## config.mk

```make
export PLATFORM = asap7
export DESIGN_NAME = mmcm_lock_seq
export DESIGN_NICKNAME = d
export VERILOG_FILES = /design/src/rtl/mmcm_lock_seq.sv
export SDC_FILE = /design/constraint.sdc
export NUM_CORES = 1
export LEC_CHECK = 0
export BUFFER_PORTS_ARGS = -buffer_cell BUFx4_ASAP7_75t_R
export CAP_MARGIN = 20
export CORE_MARGIN = 2.5
export CORE_UTILIZATION = 50
export CORNER = BC
export CTS_CLUSTER_SIZE = 16
export DETAILED_ROUTE_END_ITERATION = 16
export GPL_TIMING_DRIVEN = 0
export PLACE_DENSITY = 0.71
export SETUP_SLACK_MARGIN = 5.0
export SLEW_MARGIN = 25
export SYNTH_ARGS = -nofsm -noshare
export SYNTH_HDL_FRONTEND = slang
export SYNTH_SLANG_ARGS = --single-unit
```

## constraint.sdc

```tcl
# times in ps, capacitances in fF
create_clock -name i_clkin -period 230 [get_ports i_clkin]
set_input_delay 11.5 -clock i_clkin [delete_from_list [all_inputs] [get_ports i_clkin]]
set_output_delay 11.5 -clock i_clkin [all_outputs]
set_load 0.5 [all_outputs]
```

## src/rtl/mmcm_lock_seq.sv

```systemverilog
// Power/reset sequencer for one MMCME2_BASE: holds reset, waits for a qualified lock, retries, flags faults.
// Optional macro MMCM_SEQ_PWRDWN_EN adds the i_pwrdn_req input and the PDN state.
module mmcm_lock_seq #(
  parameter int RST_HOLD     = 16,
  parameter int LOCK_TIMEOUT = 125000,
  parameter int LOCK_STABLE  = 256,
  parameter int MAX_RETRY    = 4,
  parameter int CNT_W        = 17
) (
  input  logic       i_clkin,
  input  logic       i_rst_n,
  input  logic       i_locked_async,
  input  logic       i_restart,
`ifdef MMCM_SEQ_PWRDWN_EN
  input  logic       i_pwrdn_req,
`endif
  output logic       o_mmcm_rst,
  output logic       o_mmcm_pwrdwn,
  output logic       o_clk_ready,
  output logic       o_fault,
  output logic [2:0] o_retry_cnt,
  output logic [7:0] o_loss_cnt,
  output logic [2:0] o_state
);

  typedef enum logic [2:0] {
    S_HOLD   = 3'd0,
    S_WAIT   = 3'd1,
    S_STABLE = 3'd2,
    S_RUN    = 3'd3,
    S_FAULT  = 3'd4,
    S_PDN    = 3'd5
  } state_t;

  state_t           r_state;
  logic [CNT_W-1:0] r_cnt;
  logic             r_lock_meta;
  logic             r_lock_s;
  logic             r_mmcm_rst;
  logic             r_clk_ready;
  logic             r_fault;
  logic [2:0]       r_retry;
  logic [7:0]       r_loss;

  state_t           w_state_nxt;
  logic [CNT_W-1:0] w_cnt_nxt;
  logic             w_fault_nxt;
  logic [2:0]       w_retry_nxt;
  logic [2:0]       w_retry_inc;
  logic [7:0]       w_loss_nxt;
  logic             w_pdn_req;
  logic             w_mmcm_rst_nxt;
  logic             w_clk_ready_nxt;

`ifdef MMCM_SEQ_PWRDWN_EN
  assign w_pdn_req = i_pwrdn_req;
`else
  assign w_pdn_req = 1'b0;
`endif

  // LOCKED comes from the generated clock domain; only the synchronised copy is ever used.
  always_ff @(posedge i_clkin or negedge i_rst_n) begin
    if (!i_rst_n) begin
      r_lock_meta <= 1'b0;
      r_lock_s    <= 1'b0;
    end else begin
      r_lock_meta <= i_locked_async;
      r_lock_s    <= r_lock_meta;
    end
  end

  always_comb begin
    w_state_nxt = r_state;
    w_cnt_nxt   = r_cnt;
    w_fault_nxt = r_fault;
    w_retry_nxt = r_retry;
    w_loss_nxt  = r_loss;
    w_retry_inc = r_retry + 3'd1;
    if (w_pdn_req) begin
      w_state_nxt = S_PDN;
      w_cnt_nxt   = '0;
    end else if (i_restart) begin
      w_state_nxt = S_HOLD;
      w_cnt_nxt   = '0;
      w_retry_nxt = 3'd0;
      w_fault_nxt = 1'b0;
    end else begin
      case (r_state)
        S_HOLD: begin
          if (r_cnt == CNT_W'(RST_HOLD - 1)) begin
            w_state_nxt = S_WAIT;
            w_cnt_nxt   = '0;
          end else begin
            w_cnt_nxt = r_cnt + 1'b1;
          end
        end
        S_WAIT: begin
          // A lock arriving on the timeout cycle wins over the timeout.
          if (r_lock_s) begin
            w_state_nxt = S_STABLE;
            w_cnt_nxt   = '0;
          end else if (r_cnt == CNT_W'(LOCK_TIMEOUT - 1)) begin
            w_cnt_nxt   = '0;
            w_retry_nxt = w_retry_inc;
            if (w_retry_inc == 3'(MAX_RETRY)) begin
              w_state_nxt = S_FAULT;
              w_fault_nxt = 1'b1;
            end else begin
              w_state_nxt = S_HOLD;
            end
          end else begin
            w_cnt_nxt = r_cnt + 1'b1;
          end
        end
        S_STABLE: begin
          if (!r_lock_s) begin
            w_state_nxt = S_HOLD;
            w_cnt_nxt   = '0;
          end else if (r_cnt == CNT_W'(LOCK_STABLE - 1)) begin
            w_state_nxt = S_RUN;
            w_cnt_nxt   = '0;
            w_retry_nxt = 3'd0;
          end else begin
            w_cnt_nxt = r_cnt + 1'b1;
          end
        end
        S_RUN: begin
          if (!r_lock_s) begin
            w_state_nxt = S_HOLD;
            w_cnt_nxt   = '0;
            if (r_loss != 8'hFF) w_loss_nxt = r_loss + 8'd1;
          end
        end
        S_FAULT: begin
          w_cnt_nxt = '0;
        end
        S_PDN: begin
          w_state_nxt = S_HOLD;
          w_cnt_nxt   = '0;
          w_retry_nxt = 3'd0;
          w_fault_nxt = 1'b0;
        end
        default: begin
          w_state_nxt = S_HOLD;
          w_cnt_nxt   = '0;
        end
      endcase
    end
    w_mmcm_rst_nxt  = (w_state_nxt == S_HOLD) || (w_state_nxt == S_FAULT) ||
                      (w_state_nxt == S_PDN);
    w_clk_ready_nxt = (w_state_nxt == S_RUN);
  end

  always_ff @(posedge i_clkin or negedge i_rst_n) begin
    if (!i_rst_n) begin
      r_state     <= S_HOLD;
      r_cnt       <= '0;
      r_mmcm_rst  <= 1'b1;
      r_clk_ready <= 1'b0;
      r_fault     <= 1'b0;
      r_retry     <= 3'd0;
      r_loss      <= 8'd0;
    end else begin
      r_state     <= w_state_nxt;
      r_cnt       <= w_cnt_nxt;
      r_mmcm_rst  <= w_mmcm_rst_nxt;
      r_clk_ready <= w_clk_ready_nxt;
      r_fault     <= w_fault_nxt;
      r_retry     <= w_retry_nxt;
      r_loss      <= w_loss_nxt;
    end
  end

`ifdef MMCM_SEQ_PWRDWN_EN
  logic r_pwrdwn;
  always_ff @(posedge i_clkin or negedge i_rst_n) begin
    if (!i_rst_n) r_pwrdwn <= 1'b0;
    else          r_pwrdwn <= (w_state_nxt == S_PDN);
  end
  assign o_mmcm_pwrdwn = r_pwrdwn;
`else
  assign o_mmcm_pwrdwn = 1'b0;
`endif

  assign o_mmcm_rst  = r_mmcm_rst;
  assign o_clk_ready = r_clk_ready;
  assign o_fault     = r_fault;
  assign o_retry_cnt = r_retry;
  assign o_loss_cnt  = r_loss;
  assign o_state     = r_state;

endmodule
```

==> reports/results.tsv, run 1 <==
stage	metric	value	unit
status	run_status	complete, no violations	
sta	period_share	0.952	
power	totalPowerFinal	343	uW
cells_and_area	synthToLayoutAreaGrowth	24.5	%
setup_path	cp-startpoint	r_cnt[1]	
floorplanning	io_pins	22	
floorplanning	core_area	58.8	um^2
sta	finalSetupViolCount	0	
power	sw_frac_of_total	0.313	
global_route	overflow	0	
power	p_int	236	uW
drt	wl_m3	257	um
cells_and_area	instances_no_fill	355	
sta	max_freq	4570	MHz
placed_design	dpl.cell_count	327	
sta	timing.hold.ws	11.0	ps
yosys	synthCells	216	
power	p_per_area	8970	nW/um^2
floorplanning	die_area	165	um^2
sta	relSlewSlack	0.655	
floorplanning	rows	28	
setup_path	crit_buf_inv	1	
clock_tree	cts_max_level	2	
job	maxCapViolations	0	
setup_path	cp-end-kind	flip-flop	
yosys	syn_area	30.7	um^2
drt	highest_layer	M5	
drt	ant_nets	0	
setup_path	cp.arrival	244	ps
clock_tree	cts_buffers	5	
cells_and_area	fillers	339	
yosys	ys.warnings.count	1	
power	comb_power_share	0.142	
sta	worst_pin_slew	110	ps
setup_path	cpPeakStageDelay	61	ps
sta	clock_skew	3.56	ps
placed_design	io_buffers	20	
clock_tree	clock_latency	38	ps
yosys	synth.area.top_cells	DFFASRHQNx1 (44%), OAI21x1 (7.2%), XNOR2x2 (5.2%), OR3x1 (5.1%), INVx1 (4.4%)	
floorplanning	die_h	12.8	um
sta	rsz0062_at_grt	no	
yosys	synth_ff_type	DFFASRHQNx1	
yosys	synth.avg_cell_area	0.142	um^2
drt	routedWlPerCell	1.52	um
power	p_seq_frac	0.470	
cells_and_area	layout.nets	302	
yosys	yosysSeqAreaShare	0.444	
clock_tree	clockRootBuffer	BUFx2	
power	switching_power	107	uW
yosys	synth_cell_types	34	
drt	drcViolationCount	0	
global_route	first_global_vias	1961	
floorplanning	die_x	12.8	um
sta	hold_violations	0	
setup_path	reg2regPathDepth	7	
setup_path	worstPathMaxFanout	9	
drt	vias	2133	
yosys	synth_top_area_frac	0.444	
placed_design	dpl_cell_area	35.9	um^2
drt	via_per_inst	6.01	
cells_and_area	drive_gt1_frac	0.331	
drt	drtIter0Drc	62	
drt	drt-m2-wl	223	um
setup_path	reg2reg_from	r_cnt[1]	
setup_path	crit_required	255	ps
power	pwr-share-clk	0.389	
drt	wl_m4	46	um
yosys	yosysTopAreaCell	DFFASRHQNx1	
sta	slew_viol_final	0	
sta	period_minus_slack	219	ps
setup_path	path_cells	NOR3x2 -> AND4x2 -> AO21x1 -> OA211x2 -> BUFx6f -> OAI21x1 -> AND3x2	
global_route	grt_use_total	0.0414	
floorplanning	initial_utilization	0.523	
hold_path	hp-class	in -> async	
yosys	ys_seq_elements	36	
setup_path	cp-start-kind	flip-flop	
yosys	async_flop_share	1.00	
drt	dr.pass1.iters	4	
clock_tree	cts_buffer_depth	2	
global_route	grt_pass1_wl	915	um
cells_and_area	final_area	38.3	um^2
setup_path	ff2ff_setup_slack	11	ps
global_route	grt_start_max_net_pins	36	
cells_and_area	diodes	0	
clock_tree	cts_tree	built	
placed_design	hpwl	390	um
setup_path	crit_type	reg -> reg	
drt	wirelength	540	um
setup_path	cp_slowest_cell	DFFASRHQNx1	
clock_tree	clkSlewWorstSetupHoldPaths	24	ps
power	peakVddDrop	2.90	mV
power	leakagePower	0.0217	uW
setup_path	crit_family	simple AND/OR/NAND/NOR gates	
setup_path	reg2reg_to	r_cnt[10]	
clock_tree	clkSinkCount	36	
placed_design	gp_congestion	0.541	
worst reg2reg max path, delay by kind of cell, from the launching register on:
family | cells | stage delay [ps]
buffers and inverters | 1 | 16
AOI/OAI and AO/OA | 3 | 64
DFF | 1 | 61
and+or+nand+nor | 3 | 66
sequential cells by signal (all words and copies together), names as in the netlist:
signal / count
r_lock_s: 1
o_clk_ready: 1
o_state: 3
o_loss_cnt: 8
o_retry_cnt: 3
o_fault: 1
r_lock_meta: 1
o_mmcm_rst: 1
r_cnt: 17
layer usage:
| metal | up-vias | track usage |
|---|---|---|
| M3 | 82 | 0.0748 |
| M2 | 1178 | 0.0990 |
| M7 | - | 0 |
| M4 | 20 | 0.0165 |
| M5 | 0 | 0.0118 |
| M1 | 853 | - |
| M6 | 0 | 0 |
layout by cell type, fill, tap and decap left out, types with 2 or more instances in the layout:
cell         Yosys  final
DFFASRHQNx1     36     36
TIEHIx1          1     36
INVx1           31     31
BUFx4            1     21
OAI21x1         19     20
OR3x1           18     18
BUFx2            1     17
BUFx3            3     13
OR4x1           13     13
AND2x2          10     10
AND3x1          10     10
NAND2x1         10     10
XNOR2x2         10     10
NOR2x1           7      7
AND4x1           6      6
AO21x1           6      6
BUFx6f           5      5
OR2x2            5      5
AND3x2           4      4
OA21x2           3      3
OR5x1            2      2
OA211x2          2      2
XOR2x2           2      2
power by group through the flow:
stage	combinational, uW	sequential, uW	clock (uW)
after global routing	52.1	162	142
after global placement	42.7	167	0
after detailed placement	43.0	167	0
after floorplan	28.3	166	0
after CTS	49.0	161	136
final	48.6	161	133
cells by family (layout without fill, tap and decap cells):
| group | Yosys count | count (layout) | share of synthesized area |
|---|---|---|---|
| and+or+nand+nor | 90 | 90 | 0.280 |
| buffers and inverters | 43 | 90 | 0.0869 |
| DFF | 36 | 36 | 0.444 |
| AOI/OAI and AO/OA | 33 | 34 | 0.123 |
| xor gates and xnor gates | 12 | 12 | 0.0626 |
| other | 2 | 37 | 0.00285 |
worst max path at each step:
| stage | cells after the start | endpoint | slack (ps) |
|---|---|---|---|
| final | 7 | r_cnt[10] | 11 |
| after CTS | 6 | r_cnt[11] | 9 |
| after global placement | 7 | r_cnt[1] | -3 |
| after floorplan | 7 | r_cnt[10] | 16 |
| after detailed placement | 7 | r_cnt[1] | -3 |
| after global routing | 7 | r_cnt[10] | 5 |
area by class of cell:
cell class,count,area (um^2),area share
Multi-Input combinational cell,136,14.4,0.377
Inverter,33,1.50,0.0393
Sequential cell,36,13.6,0.357
Tap cell,56,1.63,0.0427
Tie cell,37,1.62,0.0423
Buffer,10,1.17,0.0305
Timing Repair Buffer,39,3.57,0.0934
Clock buffer,8,0.685,0.0179
cells in the mapped netlist, drive strengths merged, types with 5 or more instances:
master / n
AND2: 10
NAND2: 10
NOR2: 7
OR4: 13
OAI21: 19
OR2: 5
AND4: 7
AO21: 6
XNOR2: 10
INV: 33
AND3: 14
OR3: 19
BUF: 10
DFFASRHQN: 36
repair_timing:
action,in CTS,in global routing
setup endpoints to repair,11,3
gates resized for setup,0,0
pin swaps,1,0
hold buffers,9,0
endpoints found under the hold margin,39,0
setup buffers,7,3
cloned,1,0
metrics by stage:
stage               worst slack (ps)  TNS, ps  utilization
global placement               -3.00    -11.5        0.611
global route                    5.14        0        0.651
detailed placement             -3.21    -14.1        0.611
floorplan                       15.6        0            -
finish                          11.1        0        0.651
CTS                             9.29        0        0.646
Note: power is estimated with default switching activity, not from simulation.
==> run 2, diff against run 1 <==
- BUFFER_PORTS_ARGS: -buffer_cell BUFx4_ASAP7_75t_R -> -buffer_cell BUFx2_ASAP7_75t_R
==> reports/results.tsv, run 2 (synthesis results as in run 1) <==
stage	metric	value	unit	change
clock_tree	clock_latency	38	ps	about the same
placed_design	gp_congestion	0.545		was 0.541
cells_and_area	synthToLayoutAreaGrowth	26.8	%	was 24.5%
power	peakVddDrop	2.83	mV	was 2.90 mV
drt	dr.pass1.iters	4		unchanged
cells_and_area	final_cell_mix	DFFASRHQNx1 (36), TIEHIx1 (36), INVx1 (31), BUFx2 (31), BUFx3 (27)		was DFFASRHQNx1 (36), TIEHIx1 (36), INVx1 (31)
cells_and_area	final_area	39.0	um^2	was 38.3 um^2
power	p_int	281	uW	was 236 uW
sta	slew_viol_final	0		unchanged
sta	relSlewSlack	0.636		was 0.655
setup_path	cp.arrival	247	ps	was 244 ps
power	pwr-share-clk	0.472		was 0.389
placed_design	io_buffers	20		unchanged
drt	routedWlPerCell	1.51	um	was 1.52 um
cells_and_area	instances_no_fill	365		was 355
clock_tree	clkSinkCount	36		unchanged
cells_and_area	regMostFlops	r_cnt		unchanged
hold_path	hp-class	in -> async		unchanged
power	p_seq_frac	0.409		was 0.470
clock_tree	cts_tree	built		unchanged
sta	max_freq	4520	MHz	was 4570 MHz
floorplanning	core_area	58.8	um^2	unchanged
power	sw_frac_of_total	0.286		was 0.313
cells_and_area	diodes	0		unchanged
status	run_status	complete, no violations		unchanged
power	comb_power_share	0.119		was 0.142
cells_and_area	fillers	340		was 339
placed_design	dpl_cell_area	35.3	um^2	was 35.9 um^2
floorplanning	io_pins	22		unchanged
sta	tns	0	ps	unchanged
floorplanning	die_area	165	um^2	unchanged
clock_tree	cts_max_level	2		unchanged
global_route	first_global_vias	1993		was 1961
placed_design	dpl.cell_count	327		unchanged
floorplanning	die_h	12.8	um	unchanged
clock_tree	cts_buffer_depth	2		unchanged
global_route	grt_use_total	0.0423		was 0.0414
placed_design	hpwl	401	um	was 390 um
sta	clock_skew	3.39	ps	was 3.56 ps
setup_path	worstPathMaxFanout	5		was 9
global_route	grt_pass1_wl	925	um	was 915 um
sta	hold_violations	0		unchanged
sta	worst_pin_slew	117	ps	was 110 ps
cells_and_area	drive_gt1_frac	0.359		was 0.331
setup_path	crit_type	reg -> reg		unchanged
floorplanning	initial_utilization	0.523		unchanged
sta	setup_slack	8.99	ps	was 11.1 ps
cells_and_area	largest_register_ffs	17		unchanged
setup_path	cp-start-kind	flip-flop		unchanged
sta	period_share	0.961		was 0.952
floorplanning	die_x	12.8	um	unchanged
setup_path	cp-end-kind	flip-flop		unchanged
placed_design	place_ws	-2.70	ps	was -3.21 ps
drt	via_per_inst	5.87		was 6.01
drt	drtIter0Drc	48		was 62
sta	rsz0062_at_grt	yes		was no
floorplanning	rows	28		unchanged
cells_and_area	layout.nets	312		was 302
power	switching_power	112	uW	was 107 uW
clock_tree	cts_buffers	5		unchanged
power	p_per_area	10100	nW/um^2	was 8970 nW/um^2
global_route	grt_start_max_net_pins	37		was 36
drt	wirelength	552	um	was 540 um
cells_and_area	post-route-util	0.663		was 0.651
drt	drcViolationCount	0		unchanged
clock_tree	clockRootBuffer	BUFx2		unchanged
sta	period_minus_slack	221	ps	was 219 ps
setup_path	crit_required	256	ps	was 255 ps
global_route	overflow	0		unchanged
clock_tree	clkSlewWorstSetupHoldPaths	25	ps	was 24 ps
drt	vias	2144		was 2133
job	maxCapViolations	0		unchanged
sta	finalSetupViolCount	0		unchanged
drt	ant_nets	0		unchanged
power	leakagePower	0.0231	uW	was 0.0217 uW
## run 2: cell count changes in the layout (fill, tap and decap cells not counted), sizes merged
cell and change:
BUF +10
## run 2: metal layers
metal | global-route usage | vias to the layer above | wire, um
M1 | - | 873 | -
M2 | 0.0944 | 1165 | 221
M3 | 0.0817 | 87 | 269
M4 | 0.0167 | 19 | 44
M5 | 0.0128 | 0 | 16
M6 | 0 | 0 | 0
M7 | 0 | - | 0
## run 2: final cells by class
type                            count  area, um^2  share of cell area
Multi-Input combinational cell    136        14.5               0.371
Sequential cell                    36        13.6               0.350
Timing Repair Buffer               49        3.92               0.101
Tap cell                           56        1.63              0.0419
Tie cell                           37        1.62              0.0415
Inverter                           33        1.50              0.0385
Buffer                             10        1.17              0.0299
Clock buffer                        8        1.01              0.0258
## run 2: stage by stage
stage | hold WS [ps] | power (uW)
floorplan | -14.3 | 195
global placement | 12.6 | 207
detailed placement | 12.7 | 207
CTS | 3.90 | 393
global route | 3.84 | 406
finish | 1.59 | 394
## run 2: what timing repair did
item / CTS / global route
pin swaps: 1 / 4
hold buffers: 5 / 0
setup buffers: 7 / 17
gates resized for setup: 0 / 2
hold endpoints to repair: 39 / 0
setup endpoints to repair: 10 / 8
cloned: 1 / 0
## run 2: power groups by stage
stage                     clock (uW)  combinational (uW)  sequential, uW
after floorplan                    0                28.3             166
after global placement             0                39.9             167
after detailed placement           0                40.1             167
after CTS                        187                44.8             161
after global routing             194                50.2             162
final                            186                46.7             161
## run 2: worst paths after layout
check / startpoint / to / slack [ps] / depth (start not counted)
min in group i_clkin: i_locked_async / r_lock_meta / 5 / 4
setup reg to reg: r_cnt[1] / r_cnt[11] / 9 / 7
hold reg to reg: r_lock_meta / r_lock_s / 32 / 1
hold / removal: i_rst_n / o_state[0] / 2 / 2
max in group asynchronous: i_rst_n / o_mmcm_rst / 184 / 2
setup / recovery: r_cnt[1] / r_cnt[11] / 9 / 7
## run 2: worst max-delay path, stage by stage (launching register included)
cell and delay [ps]:
DFFASRHQNx1 55, BUFx3 20, OR4x1 27, OR2x2 24
OR3x1 26, OR3x1 27, NAND2x1 9, AND3x2 20
==> run 3, diff against run 2 <==
- ABC_AREA: unset -> 1
- PLACE_DENSITY: 0.71 -> 0.7
- RECOVER_POWER: unset -> 25
==> reports/results.tsv, run 3 <==
stage	metric	value	unit	change
status	run_status	complete, no violations		unchanged
drt	vias	2390		was 2144
yosys	ys_seq_elements	36		unchanged
cells_and_area	regMostFlops	r_cnt		unchanged
drt	ant_nets	0		unchanged
setup_path	cp-end-kind	flip-flop		unchanged
sta	clock_skew	4.08	ps	was 3.39 ps
yosys	synth_xor_area_frac	0.0657		was 0.0626
power	peakVddDrop	2.96	mV	was 2.83 mV
setup_path	crit_required	257	ps	was 256 ps
yosys	synth.avg_cell_area	0.134	um^2	was 0.142 um^2
cells_and_area	instances_no_fill	417		was 365
global_route	grt_use_total	0.0452		was 0.0423
cells_and_area	final_cell_mix	INVx1 (49), NAND2x1 (38), BUFx2 (36), DFFASRHQNx1 (36), TIEHIx1 (36)		was DFFASRHQNx1 (36), TIEHIx1 (36), INVx1 (31), BUFx2 (31), BUFx3 (27)
placed_design	gp_congestion	0.548		was 0.545
sta	timing.hold.ws	2.47	ps	was 1.59 ps
global_route	grt_pass1_wl	1.09	mm	was 925 um
yosys	synth-simple-area-share	0.320		was 0.280
yosys	synth.area.top_cells	DFFASRHQNx1 (37%), NAND2x1 (9.1%), OAI21x1 (6.7%), NOR2x1 (6.5%), AOI21x1 (6.1%)		was DFFASRHQNx1 (44%), OAI21x1 (7.2%), XNOR2x2 (5.2%), OR3x1 (5.1%), INVx1 (4.4%)
sta	slew_viol_final	0		unchanged
yosys	ys.warnings.count	1		unchanged
cells_and_area	layout.nets	360		was 312
clock_tree	cts_buffer_depth	2		unchanged
clock_tree	clkSlewWorstSetupHoldPaths	30	ps	was 25 ps
yosys	synth_comb_area_leader	simple AND/OR/NAND/NOR gates		unchanged
sta	tns	0	ps	unchanged
sta	rsz0062_at_grt	no		was yes
yosys	syn_area	36.6	um^2	was 30.7 um^2
floorplanning	io_pins	22		unchanged
clock_tree	post_cts_resized	0		unchanged
yosys	synthCells	274		was 216
setup_path	cp-start-kind	flip-flop		unchanged
clock_tree	cts_tree	built		unchanged
drt	dr.pass1.iters	3		was 4
global_route	grt_start_max_net_pins	37		unchanged
placed_design	hpwl	491	um	was 401 um
setup_path	worstPathMaxFanout	10		was 5
cells_and_area	final_area	43.6	um^2	was 39.0 um^2
sta	finalSetupViolCount	0		unchanged
yosys	synth_compound_area_frac	0.159		was 0.123
yosys	post-synth-top-count-cell	INVx1		was DFFASRHQNx1
power	p_per_area	8940	nW/um^2	was 10100 nW/um^2
setup_path	cp.arrival	233	ps	was 247 ps
yosys	yosysTopAreaCell	DFFASRHQNx1		unchanged
power	leakagePower	0.0237	uW	was 0.0231 uW
floorplanning	die_x	13.6	um	was 12.8 um
global_route	overflow	0		unchanged
placed_design	dpl.cell_count	389		was 327
yosys	yosysSeqAreaShare	0.373		was 0.444
hold_path	min-delay-start	i_locked_async		
cells_and_area	diodes	0		unchanged
cells_and_area	fillers	432		was 340
sta	period_minus_slack	207	ps	was 221 ps
clock_tree	clock_latency	41	ps	was 38 ps
floorplanning	initial_utilization	0.533		was 0.523
floorplanning	core_area	68.7	um^2	was 58.8 um^2
sta	relSlewSlack	0.635		was 0.636
drt	routedWlPerCell	1.52	um	was 1.51 um
placed_design	io_buffers	20		unchanged
setup_path	reg2reg_from	o_state[0]		was r_cnt[1]
drt	drcViolationCount	0		unchanged
setup_path	crit_type	reg -> reg		unchanged
clock_tree	cts_buffers	5		unchanged
cells_and_area	synthToLayoutAreaGrowth	19.2	%	was 26.8%
floorplanning	die_area	184	um^2	was 165 um^2
sta	worst_pin_slew	117	ps	about the same
sta	max_freq	4840	MHz	was 4520 MHz
global_route	first_global_vias	2301		was 1993
clock_tree	cts_max_level	2		unchanged
yosys	synth_cell_types	30		was 34
yosys	async_flop_share	1.00		unchanged
placed_design	dpl_cell_area	41.3	um^2	was 35.3 um^2
hold_path	hp-class	in -> reg		was in -> async
clock_tree	clkSinkCount	36		unchanged
cells_and_area	drive_gt1_frac	0.266		was 0.359
cells_and_area	final_common_cell	INVx1		
yosys	synth_ff_type	DFFASRHQNx1		unchanged
drt	wirelength	632	um	was 552 um
clock_tree	clockRootBuffer	BUFx2		unchanged
yosys	synthAdderAreaFrac	0		unchanged
sta	period_share	0.899		was 0.961
yosys	synth_common_cells	INVx1 (49), NAND2x1 (38), DFFASRHQNx1 (36)		was DFFASRHQNx1 (36), INVx1 (31), OAI21x1 (19)
setup_path	cp-startpoint	o_state[0]		was r_cnt[1]
drt	via_per_inst	5.73		was 5.87
yosys	synth_top_area_frac	0.373		was 0.444
sta	hold_violations	0		unchanged
drt	drtIter0Drc	55		was 48
floorplanning	rows	30		was 28
floorplanning	die_h	13.6	um	was 12.8 um
cells_and_area	largest_register_ffs	17		unchanged
job	maxCapViolations	0		unchanged
## run 3: changes by cell type after synthesis, moves of 9 or more
cell     delta
AOI21x1    +18
NAND3x1     +9
OR3x1      -18
NAND2x1    +28
NOR2x1     +20
XOR2x2      +9
OR4x1      -10
INVx1      +18
## run 3: logic make-up after synthesis
logic type / Yosys count
flip-flops: 36
buffers and inverters: 58
XOR/XNOR: 15
AND/OR/NAND/NOR: 111
other: 2
AO/OA/AOI/OAI: 52
## run 3: worst max-delay path, stage by stage (launching register included)
cell         delay [ps]
DFFASRHQNx1          54
INVx2                14
AND3x1               23
NAND2x1              20
BUFx4f               26
NAND2x1              20
XOR2x2               25
AOI21x1               9
## run 3: worst paths after layout
check,end,slack [ps],cells after the start
max,r_cnt[8],23,7
min,r_lock_meta,2,4
max reg2reg,r_cnt[8],23,7
min reg2reg,r_lock_s,32,1
max in group asynchronous,o_retry_cnt[1],167,4
min in group asynchronous,o_retry_cnt[0],11,3
## run 3: through the flow
stage | setup WS (ps) | util | power, uW
2_1_floorplan | 21.5 | - | 242
3_3_place_gp | 5.62 | 0.602 | 261
3_5_place_dp | 4.75 | 0.602 | 262
4_1_cts | 9.41 | 0.631 | 395
5_1_grt | 13.9 | 0.635 | 409
6_report | 23.3 | 0.635 | 390
## run 3: metal layers
| layer | up-vias | routed length [um] | global-route usage |
|---|---|---|---|
| M7 | - | 0 | 0 |
| M6 | 0 | 0 | 0 |
| M5 | 0 | 12 | 0.00980 |
| M4 | 19 | 54 | 0.0175 |
| M3 | 83 | 327 | 0.0926 |
| M2 | 1309 | 238 | 0.0983 |
| M1 | 979 | - | - |
## run 3: repair_timing
item | CTS | global route
hold buffers | 8 | 0
endpoints found under the setup margin | 10 | 1
pin swaps | 1 | 0
gates cloned | 0 | 0
setup buffers | 9 | 3
hold endpoints to repair | 38 | 0
## run 3: area by class of cell
| type | count | area [um^2] | share of cell area |
|---|---|---|---|
| clock buffer | 5 | 0.365 | 0.00836 |
| multi-input combinational | 178 | 19.9 | 0.457 |
| timing repair buffer | 40 | 3.09 | 0.0709 |
| tie | 37 | 1.62 | 0.0371 |
| sequential | 36 | 13.6 | 0.313 |
| buffer | 5 | 0.481 | 0.0110 |
| clock inverter | 3 | 0.277 | 0.00635 |
| tap | 60 | 1.75 | 0.0401 |
| inverter | 53 | 2.48 | 0.0568 |
## run 3: report_power, final
group	switching, uW	internal [uW]	leakage (uW)
clock network	91.4	39.2	0.000429
logic	45.3	38.6	0.0194
registers	10.8	165	0.00387
total	147	242	0.0237
